===== src/rtl/pal_timing_pkg.sv =====
// Shared timing definitions for the PAL frame tracker: default raster size,
// coordinate width, tracker state encoding and a small wrap helper.
package pal_timing_pkg;

   localparam int H_PIXELS_DEF = 768;
   localparam int V_LINES_DEF  = 576;
   localparam int COORD_W      = 10;

   typedef logic [COORD_W-1:0] coord_t;

   typedef enum logic [1:0] {
      ST_SEARCH = 2'd0,
      ST_VERIFY = 2'd1,
      ST_LOCKED = 2'd2
   } trk_state_t;

   // True when v is the last position of a dimension holding n positions.
   function automatic logic is_last(input coord_t v, input int n);
      return v == coord_t'(n - 1);
   endfunction

endpackage


===== src/rtl/pal_frame_tracker_if.sv =====
// Bus between a frame-start source and the PAL frame tracker.
// Optional: PAL_TRACKER_ERRCNT_EN adds the err_count field.
//
// Signalling: pixel_ce is a strobe; every high clock consumes exactly one
// pixel position and there is no backpressure. frame_start is a one-clock
// pulse on the clock after the pixel_ce that consumed (0,0). Tracker outputs
// are registered; frame_done and sync_error are one-clock pulses, trk_valid
// is a level, and state mirrors the tracker FSM for observation.
interface pal_frame_tracker_if;
   import pal_timing_pkg::*;

   logic       pixel_ce;
   logic       frame_start;
   coord_t     trk_x;
   coord_t     trk_y;
   logic       trk_valid;
   logic       frame_done;
   logic       sync_error;
   trk_state_t state;
`ifdef PAL_TRACKER_ERRCNT_EN
   logic [7:0] err_count;
`endif

   modport master (
      output pixel_ce, frame_start,
      input  trk_x, trk_y, trk_valid, frame_done, sync_error, state
`ifdef PAL_TRACKER_ERRCNT_EN
      , input err_count
`endif
   );

   modport slave (
      input  pixel_ce, frame_start,
      output trk_x, trk_y, trk_valid, frame_done, sync_error, state
`ifdef PAL_TRACKER_ERRCNT_EN
      , output err_count
`endif
   );

endinterface


===== src/rtl/pal_xy_counter.sv =====
// Wrapping raster position counter. x/y always hold the position the next
// increment consumes. load forces (1,0); when load and inc coincide the load
// is applied first and the increment then advances from (1,0).
module pal_xy_counter
   import pal_timing_pkg::*;
#(
   parameter int H_PIXELS = H_PIXELS_DEF,
   parameter int V_LINES  = V_LINES_DEF
) (
   input  logic   clk,
   input  logic   reset_n,
   input  logic   load,
   input  logic   inc,
   output coord_t x,
   output coord_t y,
   output logic   at_origin
);

   coord_t x_q, y_q;
   coord_t x_base, y_base;
   coord_t x_n, y_n;

   // Next position: optional load to (1,0), then optional wrapping increment.
   always_comb begin
      x_base = load ? coord_t'(1) : x_q;
      y_base = load ? '0 : y_q;
      x_n    = x_base;
      y_n    = y_base;
      if (inc) begin
         if (is_last(x_base, H_PIXELS)) begin
            x_n = '0;
            if (is_last(y_base, V_LINES)) begin
               y_n = '0;
            end else begin
               y_n = y_base + coord_t'(1);
            end
         end else begin
            x_n = x_base + coord_t'(1);
         end
      end
   end

   // Position register.
   always_ff @(posedge clk or negedge reset_n) begin
      if (!reset_n) begin
         x_q <= '0;
         y_q <= '0;
      end else begin
         x_q <= x_n;
         y_q <= y_n;
      end
   end

   assign x         = x_q;
   assign y         = y_q;
   assign at_origin = (x_q == '0) && (y_q == '0);

endmodule


===== src/rtl/pal_frame_tracker.sv =====
// PAL frame tracker: rebuilds the raster position from pixel_ce and the
// frame_start pulse, checks frame length and supervises lock with a
// SEARCH/VERIFY/LOCKED FSM.
// Optional: PAL_TRACKER_ERRCNT_EN adds a saturating 8-bit sync_error counter.
module pal_frame_tracker
   import pal_timing_pkg::*;
#(
   parameter int H_PIXELS = H_PIXELS_DEF,
   parameter int V_LINES  = V_LINES_DEF
) (
   input  logic                clk,
   input  logic                reset_n,
   pal_frame_tracker_if.slave  bus
);

   coord_t     cnt_x, cnt_y;
   logic       at_origin;
   logic       exp_fs_q;
   trk_state_t state_q, state_n;
   logic       done_n, err_n;
   logic       valid_q, done_q, err_q;

   // Every frame_start re-anchors the counter; when in sync this is a no-op.
   pal_xy_counter #(
      .H_PIXELS (H_PIXELS),
      .V_LINES  (V_LINES)
   ) u_xy (
      .clk       (clk),
      .reset_n   (reset_n),
      .load      (bus.frame_start),
      .inc       (bus.pixel_ce),
      .x         (cnt_x),
      .y         (cnt_y),
      .at_origin (at_origin)
   );

   // Expect frame_start on the clock after a pixel_ce consumed (0,0); a
   // coincident frame_start means (1,0) was consumed instead.
   always_ff @(posedge clk or negedge reset_n) begin
      if (!reset_n) begin
         exp_fs_q <= 1'b0;
      end else begin
         exp_fs_q <= bus.pixel_ce && !bus.frame_start && at_origin;
      end
   end

   // Lock supervision: next state and pulse requests.
   always_comb begin
      state_n = state_q;
      done_n  = 1'b0;
      err_n   = 1'b0;
      unique case (state_q)
         ST_SEARCH: begin
            if (bus.frame_start) state_n = ST_VERIFY;
         end
         ST_VERIFY: begin
            if (bus.frame_start && exp_fs_q) begin
               state_n = ST_LOCKED;
               done_n  = 1'b1;
            end else if (bus.frame_start) begin
               err_n   = 1'b1;
            end else if (exp_fs_q) begin
               err_n   = 1'b1;
               state_n = ST_SEARCH;
            end
         end
         ST_LOCKED: begin
            if (bus.frame_start && exp_fs_q) begin
               done_n  = 1'b1;
            end else if (bus.frame_start) begin
               err_n   = 1'b1;
               state_n = ST_VERIFY;
            end else if (exp_fs_q) begin
               err_n   = 1'b1;
               state_n = ST_SEARCH;
            end
         end
         default: state_n = ST_SEARCH;
      endcase
   end

   // State and registered status outputs; trk_valid is taken from next state.
   always_ff @(posedge clk or negedge reset_n) begin
      if (!reset_n) begin
         state_q <= ST_SEARCH;
         valid_q <= 1'b0;
         done_q  <= 1'b0;
         err_q   <= 1'b0;
      end else begin
         state_q <= state_n;
         valid_q <= (state_n == ST_LOCKED);
         done_q  <= done_n;
         err_q   <= err_n;
      end
   end

`ifdef PAL_TRACKER_ERRCNT_EN
   logic [7:0] err_cnt_q;

   // Saturating count of sync_error pulses; cleared only by reset_n.
   always_ff @(posedge clk or negedge reset_n) begin
      if (!reset_n) begin
         err_cnt_q <= '0;
      end else if (err_n && (err_cnt_q != 8'hFF)) begin
         err_cnt_q <= err_cnt_q + 8'd1;
      end
   end

   assign bus.err_count = err_cnt_q;
`endif

   assign bus.trk_x      = cnt_x;
   assign bus.trk_y      = cnt_y;
   assign bus.trk_valid  = valid_q;
   assign bus.frame_done = done_q;
   assign bus.sync_error = err_q;
   assign bus.state      = state_q;

endmodule

===== src/flat_wrapper.sv =====
// flat-port wrapper written by rule: the top's interface ports become plain ports
module pal_frame_tracker_flat import pal_timing_pkg::*;
#(
   parameter int H_PIXELS = H_PIXELS_DEF,
   parameter int V_LINES  = V_LINES_DEF
)
  (clk, reset_n, bus_pixel_ce, bus_frame_start, bus_trk_x, bus_trk_y, bus_trk_valid, bus_frame_done, bus_sync_error, bus_state);
  pal_frame_tracker_if bus_i ();
  input  logic clk;
  input  logic reset_n;
  input wire logic [$bits(bus_i.pixel_ce)-1:0] bus_pixel_ce;
  input wire logic [$bits(bus_i.frame_start)-1:0] bus_frame_start;
  output wire logic [$bits(bus_i.trk_x)-1:0] bus_trk_x;
  output wire logic [$bits(bus_i.trk_y)-1:0] bus_trk_y;
  output wire logic [$bits(bus_i.trk_valid)-1:0] bus_trk_valid;
  output wire logic [$bits(bus_i.frame_done)-1:0] bus_frame_done;
  output wire logic [$bits(bus_i.sync_error)-1:0] bus_sync_error;
  output wire logic [$bits(bus_i.state)-1:0] bus_state;
  assign bus_i.pixel_ce = bus_pixel_ce;
  assign bus_i.frame_start = bus_frame_start;
  assign bus_trk_x = bus_i.trk_x;
  assign bus_trk_y = bus_i.trk_y;
  assign bus_trk_valid = bus_i.trk_valid;
  assign bus_frame_done = bus_i.frame_done;
  assign bus_sync_error = bus_i.sync_error;
  assign bus_state = bus_i.state;
  pal_frame_tracker #(.H_PIXELS(H_PIXELS), .V_LINES(V_LINES)) u_core (.clk(clk), .reset_n(reset_n), .bus(bus_i));
endmodule

===== config.mk =====
export PLATFORM = ihp-sg13g2
export DESIGN_NAME = pal_frame_tracker_flat
export DESIGN_NICKNAME = d
export VERILOG_FILES = /design/src/rtl/pal_timing_pkg.sv /design/src/rtl/pal_frame_tracker_if.sv /design/src/rtl/pal_xy_counter.sv /design/src/rtl/pal_frame_tracker.sv /design/src/flat_wrapper.sv
export SDC_FILE = /design/constraint.sdc
export NUM_CORES = 1
export LEC_CHECK = 0
export BUFFER_PORTS_ARGS = -buffer_cell sg13g2_buf_2
export CORE_MARGIN = 20
export CORE_UTILIZATION = 35
export CTS_BUF_LIST = sg13g2_buf_8
export DETAILED_ROUTE_END_ITERATION = 8
export GPL_ROUTABILITY_DRIVEN = 0
export SYNTH_ARGS = -nofsm -noshare
export SYNTH_HDL_FRONTEND = slang
export SYNTH_SLANG_ARGS = --single-unit

===== constraint.sdc =====
create_clock -name clk -period 1.5 [get_ports clk]
set_input_delay 0.225 -clock clk [delete_from_list [all_inputs] [get_ports clk]]
set_output_delay 0.225 -clock clk [all_outputs]
set_load 0.02 [all_outputs]

==> flow_summary_export.csv, run 1 <==
group,metric,value,unit
clock_network,clk_pin_slew,0.03,ns
routing,drt-vias-per-instance,6.13,
finish,postLayoutCellArea,2760,sq um
timing,finalSetupViolations,0,
timing,relSlewSlack,90.7,%
timing,finClkSkew,0.00158,ns
setup_path,path_cells,"nand4_1, or4_1, buf_1, or3_1, a21oi_1",
global_routing,grt_antenna_before_repair,0,
finish,area_growth,14.6,%
timing,min_period,1.25,ns
die,pin_count,29,
synth,syn-mean-instance-area,17.1,sq um
synth,yosysUniqueCellTypes,25,
finish,drive_gt1_share,18.6,%
clock_network,cts_tree,"built",
routing,wl_per_cell,24.6,um
timing,worst_pin_slew,0.232,ns
setup_path,arrival,1.26,ns
setup_path,crit_slowest_cell,"or4_1",
place,numPortBuffers,28,
synth,synth-seq-area-share,50.9,%
status,status,"finished clean",
min_path,hold_class,"in -> reg",
global_routing,grt_pass1_wl,6.94,mm
setup_path,rrSetupSlack,0.25,ns
min_path,whs_path_depth,2,
die,die_h,123,um
finish,n_antenna_cell,0,
synth,synth.area.top_cells,"dfrbpq_1 51%, xnor2_1 5.4%, nor2_1 4.5%, o21ai_1 4.1%, nor4_1 4.1%",
global_routing,grt_pass1_vias,1096,
setup_path,crit_start,"u_core.u_xy.x[0]",
setup_path,reg2regPathDepth,5,
die,die_w,123,um
routing,wirelength,4.36,mm
pwr,power.total,1.50,mW
global_routing,overflow,0,
die,rows,21,
synth,syn_nets,145,
timing,hold_violations,0,
synth,syn_area,2410,sq um
place,dp_hpwl,3.36,mm
timing,drv_fanout,0,
synth,yosysWarnings,1,
pwr,power_density,544,nW/um^2
timing,max_freq,803,MHz
synth,synth.largest_area_cell,"dfrbpq_1",
global_routing,grt_start_max_net_pins,9,
clock_network,clockRootBuffer,"buf_8",
timing,slew_viol_final,0,
setup_path,crit_path_end_kind,"flop",
setup_path,cp_slowest_stage_delay,0.31,ns
clock_network,numCtsBuffers,5,
synth,synthCells,141,
setup_path,r2r-end,"u_core.u_xy.y[5]",
finish,final_cell_mix,"28 x buf_2, 25 x dfrbpq_1, 15 x nor2_1",
synth,ys_ff_latch,25,
setup_path,crit_fanout,7,
setup_path,r2r_start,"u_core.u_xy.x[0]",
min_path,min_to,"u_core.u_xy.x[0]",
timing,finalCritPeriodShare,83.0,%
place,dpl_cell_area,2620,sq um
die,taps,0,
clock_network,h-tree-depth,2,
pwr,max-vdd-ir-drop,2.27,mV
clock_network,cts_setup_buffers,0,
die,core,6550,sq um
setup_path,worstSetupPathType,"reg -> reg",
routing,drc,0,
clock_network,cts-resized-gates,0,
clock_network,clock_path_buffers,2,
routing,drt_pass1_iterations,4,
die,dieArea,15100,sq um
finish,fill_cells,414,
finish,num-nets-final,180,
global_routing,globalRouteTotalUtil,4.05,%
timing,rsz0062_at_grt,"no",
setup_path,worstPathRequired,1.52,ns
timing,tns,0,ns
setup_path,cp-start-kind,"flop",
routing,vias,1085,
die,initial_core_util,36.7,%
clock_network,hold_buffers,0,
routing,drtIter0Drc,51,
clock_network,clk_latency,0.15,ns
synth,synth_top_area_share,50.9,%
pwr,p_leak,248,nW
run,maxCapViolCount,0,
clock_network,clock-sinks,25,
min_path,min-delay-start,"bus_pixel_ce",
routing,drtAntennaViolNets,0,
finish,layout_commonest_cell,"buf_2",
sequential cells by signal (all words and copies together), names as in the netlist:
name,cells
u_core.exp_fs_q,1
u_core.bus.state,2
u_core.u_xy.x,10
u_core.u_xy.y,10
u_core.bus.frame_done,1
u_core.bus.sync_error,1
Yosys cell counts:
cell type and instances:
dfrbpq_1 25, nor2_1 15, o21ai_1 11, nor4_1 9, xnor2_1 9, nand2_1 8, a21oi_1 7, inv_1 6
nand3_1 6, or3_1 6, buf_4 5, nand2b_1 5, nand3b_1 5, nand4_1 4, buf_1 3, nor3_1 3
a21o_1 2, and3_1 2, nor2b_1 2, or4_1 2, xor2_1 2, a221oi_1 1, a22oi_1 1, and4_1 1
mux2_1 1
area by class of cell:
class	instances	area, sq um	area share, %
timing repair buffer	36	312	11.3
multi-input combinational	102	1050	38.2
inverter	6	32.7	1.18
clock inverter	3	16.3	0.592
sequential	25	1220	44.4
clock buffer	5	118	4.28
per-stage QoR:
step	util, %	hold slack (ns)	instances	setup WS, ns
6_report	42.1	0.273	177	0.254
5_1_grt	42.1	0.266	177	0.136
4_1_cts	42.1	0.261	177	0.252
3_5_place_dp	40.0	0.313	169	0.233
3_3_place_gp	40.0	0.311	169	0.239
2_1_floorplan	-	0.291	141	0.341
worst max-delay path, delay by kind of cell (launching register included):
kind | cells | cell delay, ns
buffers and inverters | 1 | 0.15
flip-flops | 1 | 0.25
AO/OA/AOI/OAI | 1 | 0.08
AND/OR/NAND/NOR | 3 | 0.64
metal layers:
metal   vias to the layer above  wire length (um)  part of all wire [%]  GRT usage [%]
Metal1                      589                 -                     -              -
Metal2                      486              2410                    55           10.2
Metal3                       10              1920                    44           6.46
Metal4                        0                28                  0.64              0
Metal5                        -                 0                     0              0
worst max path at each step:
stage | slack [ns] | endpoint | depth (start not counted)
after global placement | 0.24 | u_core.u_xy.y[5] | 6
final | 0.25 | u_core.u_xy.y[5] | 5
after global routing | 0.14 | u_core.u_xy.x[8] | 5
after detailed placement | 0.23 | u_core.u_xy.y[7] | 6
after CTS | 0.25 | u_core.u_xy.y[5] | 5
after floorplan | 0.34 | u_core.u_xy.y[8] | 6
report_power, final:
part / switching [mW] / internal, mW
clock: 0.165 / 0.252
combinational: 0.0651 / 0.0517
sequential: 0.0243 / 0.942
cells by family (layout without fill, tap and decap cells):
group / after synthesis / in the layout / share of synthesized area, %
AO/OA/AOI/OAI: 22 / 22 / 8.90
AND/OR/NAND/NOR: 68 / 68 / 27.5
multiplexers: 1 / 1 / 0.754
XOR/XNOR: 11 / 11 / 6.64
buffers and inverters: 14 / 50 / 5.28
flip-flops: 25 / 25 / 50.9
Power figures use the tool's default switching activity.
==> run 2, diff against run 1 <==
Clock period 1.5 ns to 1.18 ns, I/O delays scaled along.
==> flow_summary_export.csv, run 2 (synthesis gave the netlist of run 1 again) <==
group,metric,value,unit
status,status,"finished clean",
clock_network,clockRootBuffer,"buf_8",
die,core,6550,sq um
die,dieArea,15100,sq um
routing,drt_pass1_iterations,4,
setup_path,cp-start-kind,"flop",
global_routing,grt_pass1_vias,1216,
clock_network,numCtsBuffers,5,
finish,layout_commonest_cell,"buf_1",
clock_network,clk_latency,0.14,ns
die,taps,0,
clock_network,clock-sinks,25,
pwr,p_seq_share,63.6,%
finish,postLayoutCellArea,2930,sq um
pwr,max-vdd-ir-drop,4.00,mV
timing,finalCritPeriodShare,92.1,%
global_routing,grt_pass1_wl,7.38,mm
place,dp_hpwl,3.63,mm
pwr,p_clk_share,27.6,%
global_routing,globalRouteTotalUtil,4.31,%
die,rows,21,
routing,wirelength,4.54,mm
timing,finClkSkew,0.00220,ns
run,maxCapViolCount,0,
timing,tns,0,ns
global_routing,grt_antenna_before_repair,0,
timing,slew_viol_final,0,
setup_path,crit_fanout,6,
pwr,power_density,654,nW/um^2
finish,num-nets-final,203,
timing,worst_pin_slew,0.221,ns
die,die_w,123,um
finish,area_growth,21.6,%
global_routing,grt_start_max_net_pins,9,
routing,drt-vias-per-instance,5.76,
timing,min_period,1.09,ns
timing,finalSetupViolations,0,
timing,relSlewSlack,91.2,%
routing,vias,1151,
routing,drtAntennaViolNets,0,
finish,drive_gt1_share,17.0,%
pwr,intPower,1.59,mW
clock_network,cts_tree,"built",
setup_path,worstSetupPathType,"reg -> reg",
pwr,switching_share,16.9,%
finish,final_cell_mix,"30 x buf_1, 29 x buf_2, 25 x dfrbpq_1",
clock_network,hold_buffers,0,
pwr,p_leak,236,nW
setup_path,arrival,1.10,ns
finish,n_antenna_cell,0,
min_path,hold_class,"in -> async",
routing,wl_per_cell,22.7,um
clock_network,clk_pin_slew,0.03,ns
timing,drv_fanout,0,
die,die_h,123,um
timing,rsz0062_at_grt,"no",
routing,drtIter0Drc,88,
die,initial_core_util,36.7,%
global_routing,overflow,0,
clock_network,clock_path_buffers,2,
timing,max_freq,920,MHz
die,pin_count,29,
timing,hold_violations,0,
pwr,combPwrFrac,8.9,%
routing,drc,0,
place,numPortBuffers,28,
setup_path,worstPathRequired,1.20,ns
place,dpl_cell_area,2750,sq um
setup_path,crit_path_end_kind,"flop",
clock_network,h-tree-depth,2,
pwr,p_sw,0.324,mW
## run 2: cell count changes in the layout (fill, tap and decap cells not counted), sizes merged
cell	change
buf	+23
## run 2: cell type report
class | instances | area, sq um
clock buffers | 5 | 118
clock inverters | 3 | 16.3
fillers | 417 | 3630
inverters | 6 | 32.7
multi-input cells | 102 | 1050
flip-flops and latches | 25 | 1220
repair buffers | 59 | 481
## run 2: final timing paths
| kind | from | end | slack [ns] | cells after the start |
|---|---|---|---|---|
| setup / recovery | u_core.u_xy.y[0] | u_core.u_xy.y[8] | 0.09 | 5 |
| hold / removal | reset_n | u_core.u_xy.x[7] | 0.27 | 1 |
| setup reg to reg | u_core.u_xy.y[0] | u_core.u_xy.y[8] | 0.09 | 5 |
| hold reg to reg | u_core.exp_fs_q | u_core.bus.state[0] | 0.33 | 1 |
| max in group asynchronous | reset_n | u_core.u_xy.y[6] | 0.62 | 2 |
| min in group clk | bus_pixel_ce | u_core.u_xy.x[0] | 0.30 | 3 |
## run 2: worst max-delay path, cell delays in order (launching register included)
cell and delay (ns):
dfrbpq_1 0.19, nand3b_1 0.13, or4_1 0.27, buf_1 0.13, or3_1 0.16, a21oi_1 0.07
## run 2: timing repair
action                                  4_1_cts  5_1_grt
resized for setup                             0        1
setup buffers                                 0        6
endpoints found under the hold margin         0        0
endpoints found under the setup margin        0        6
## run 2: power groups by stage
stage	Sequential, mW	Clock [mW]	Combinational [mW]
after floorplan	1.26	0	0.0715
after global placement	1.23	0	0.164
after detailed placement	1.23	0	0.169
after CTS	1.22	0.539	0.170
after global routing	1.22	0.569	0.188
final	1.22	0.528	0.170
## run 2: stage by stage
step	power [mW]	hold slack [ns]	instances	worst slack (ns)	util [%]
after floorplan	1.33	0.260	141	0.0205	-
after global placement	1.39	0.307	186	0.0408	41.9
after detailed placement	1.40	0.311	186	0.00312	41.9
after CTS	1.93	0.265	194	0.0480	44.0
after global routing	1.98	0.267	200	0.0109	44.7
final	1.91	0.265	200	0.0928	44.7
## run 2: routing by layer
metal / global-route usage (%) / wire length (um) / up-vias / part of all wire, %
Metal5: 0 / 0 / - / 0
Metal4: 0 / 33 / 0 / 0.73
Metal3: 6.76 / 1980 / 8 / 44
Metal2: 11.0 / 2530 / 501 / 56
Metal1: - / - / 642 / -
==> run 3, diff against run 2 <==
--- a/config.mk
+++ b/config.mk
@@ -12,4 +12,5 @@
 export DETAILED_ROUTE_END_ITERATION = 8
 export GPL_ROUTABILITY_DRIVEN = 0
+export MAX_ROUTING_LAYER = Metal4
 export SYNTH_ARGS = -nofsm -noshare
 export SYNTH_HDL_FRONTEND = slang
==> constraint.sdc (replaced) <==
create_clock -name clk -period 1.18 [get_ports clk]
set_input_delay 0.059 -clock clk [delete_from_list [all_inputs] [get_ports clk]]
set_output_delay 0.059 -clock clk [all_outputs]
set_load 0.02 [all_outputs]
==> flow_summary_export.csv, run 3 (synthesis gave the netlist of run 1 again) <==
group,metric,value,unit
finish,final_cell_mix,"29 x buf_2, 24 x dfrbpq_1, 22 x buf_1",
timing,worst_pin_slew,0.221,ns
die,core,6550,sq um
timing,rsz0062_at_grt,"yes",
die,pin_count,29,
clock_network,numCtsBuffers,5,
routing,drtAntennaViolNets,0,
die,rows,21,
finish,n_antenna_cell,0,
global_routing,grt_pass1_vias,1181,
pwr,power.total,1.92,mW
clock_network,h-tree-depth,2,
timing,hold_violations,0,
setup_path,crit_path_end_kind,"flop",
clock_network,clock-sinks,25,
finish,drive_gt1_share,18.7,%
timing,max_freq,919,MHz
global_routing,grt_pass1_wl,7.55,mm
global_routing,busiest_layer,"Metal2",
global_routing,globalRouteTotalUtil,6.23,%
pwr,max-vdd-ir-drop,3.09,mV
min_path,hold_class,"in -> reg",
setup_path,crit_fanout,4,
timing,drv_fanout,0,
pwr,switching_share,17.2,%
run,maxCapViolCount,0,
finish,final_cells,193,
place,placed_cells,184,
global_routing,use_metal4,0,%
pwr,combPwrFrac,8.7,%
finish,fin_util,44.2,%
pwr,p_leak,238,nW
place,dp_hpwl,3.71,mm
timing,min_period,1.09,ns
routing,drt-vias-per-instance,5.92,
finish,fill_cells,420,
timing,slew_viol_final,0,
die,die_h,123,um
routing,vias,1143,
routing,drtIter0Drc,47,
global_routing,grt_antenna_before_repair,0,
clock_network,clockRootBuffer,"buf_8",
routing,drt_pass1_iterations,4,
pwr,p_sw,0.330,mW
status,status,"finished clean",
timing,finalCritPeriodShare,92.3,%
pwr,intPower,1.59,mW
pwr,p_seq_share,63.4,%
global_routing,gr-usage-metal2,11.3,%
finish,area_growth,20.3,%
die,die_w,123,um
pwr,p_clk_share,27.9,%
routing,wl_per_cell,23.8,um
routing,drc,0,
finish,num-nets-final,196,
clock_network,clk_pin_slew,0.03,ns
global_routing,grt_start_max_net_pins,9,
timing,finClkSkew,0.00301,ns
clock_network,cts_tree,"built",
timing,finalSetupViolations,0,
timing,relSlewSlack,91.2,%
setup_path,arrival,1.11,ns
setup_path,cp-start-kind,"flop",
global_routing,overflow,0,
finish,layout_commonest_cell,"buf_2",
clock_network,hold_buffers,0,
setup_path,worstPathRequired,1.20,ns
global_routing,grt_use_metal3,7.06,%
routing,wirelength,4.60,mm
clock_network,clk_latency,0.15,ns
pwr,power_density,663,nW/um^2
setup_path,worstSetupPathType,"reg -> reg",
die,initial_core_util,36.7,%
die,taps,0,
die,dieArea,15100,sq um
clock_network,clock_path_buffers,2,
place,numPortBuffers,28,
[run 3: power groups by stage]
stage	registers, mW	logic (mW)	clock network, mW
4_1_cts	1.22	0.169	0.556
2_1_floorplan	1.26	0.0715	0
3_3_place_gp	1.23	0.164	0
5_1_grt	1.22	0.185	0.590
3_5_place_dp	1.23	0.169	0
6_report	1.22	0.167	0.535
[run 3: timing repair]
action / in CTS / in global routing
resized for setup: 0 / 4
setup buffers: 0 / 1
setup endpoints to repair: 0 / 7
[run 3: cell type report]
cell class                      instances  area (sq um)  area share, %
Sequential cell                        25          1230           42.4
Multi-Input combinational cell        102          1050           36.4
Timing Repair Buffer                   52           446           15.4
Clock buffer                            5           118           4.08
Inverter                                6          32.7           1.13
Clock inverter                          3          16.3          0.564
[run 3: metal layers]
| layer | share of wire (%) | wire length, um |
|---|---|---|
| Metal3 | 43 | 1980 |
| Metal5 | 0 | 0 |
| Metal4 | 1.8 | 83 |
| Metal2 | 55 | 2540 |
[run 3: metrics by stage]
step / worst slack (ns) / hold slack [ns] / TNS (ns) / cell area, sq um
after global placement: 0.0904 / 0.238 / 0 / 2730
after floorplan: 0.0205 / 0.142 / 0 / 2410
after global routing: -0.0113 / 0.113 / -0.0212 / 2890
final: 0.0914 / 0.123 / 0 / 2890
after detailed placement: 0.0554 / 0.267 / 0 / 2730
after CTS: 0.0424 / 0.107 / 0 / 2870
[run 3: critical path, cell delays in order (launching register included)]
cell	delay, ns
dfrbpq_1	0.18
nand3b_1	0.14
or4_1	0.30
buf_2	0.12
or3_1	0.14
a21oi_1	0.07
[run 3: final timing paths]
check	startpoint	end	slack [ns]	depth (start not counted)
worst min register to register	u_core.exp_fs_q	u_core.bus.state[0]	0.32	1
worst max-delay path	u_core.u_xy.x[8]	u_core.u_xy.y[4]	0.09	5
min in group asynchronous	reset_n	u_core.u_xy.x[1]	0.16	1
max in group asynchronous	reset_n	u_core.u_xy.y[6]	0.72	2
worst max register to register	u_core.u_xy.x[8]	u_core.u_xy.y[4]	0.09	5
worst min-delay path	bus_pixel_ce	u_core.u_xy.x[0]	0.12	2
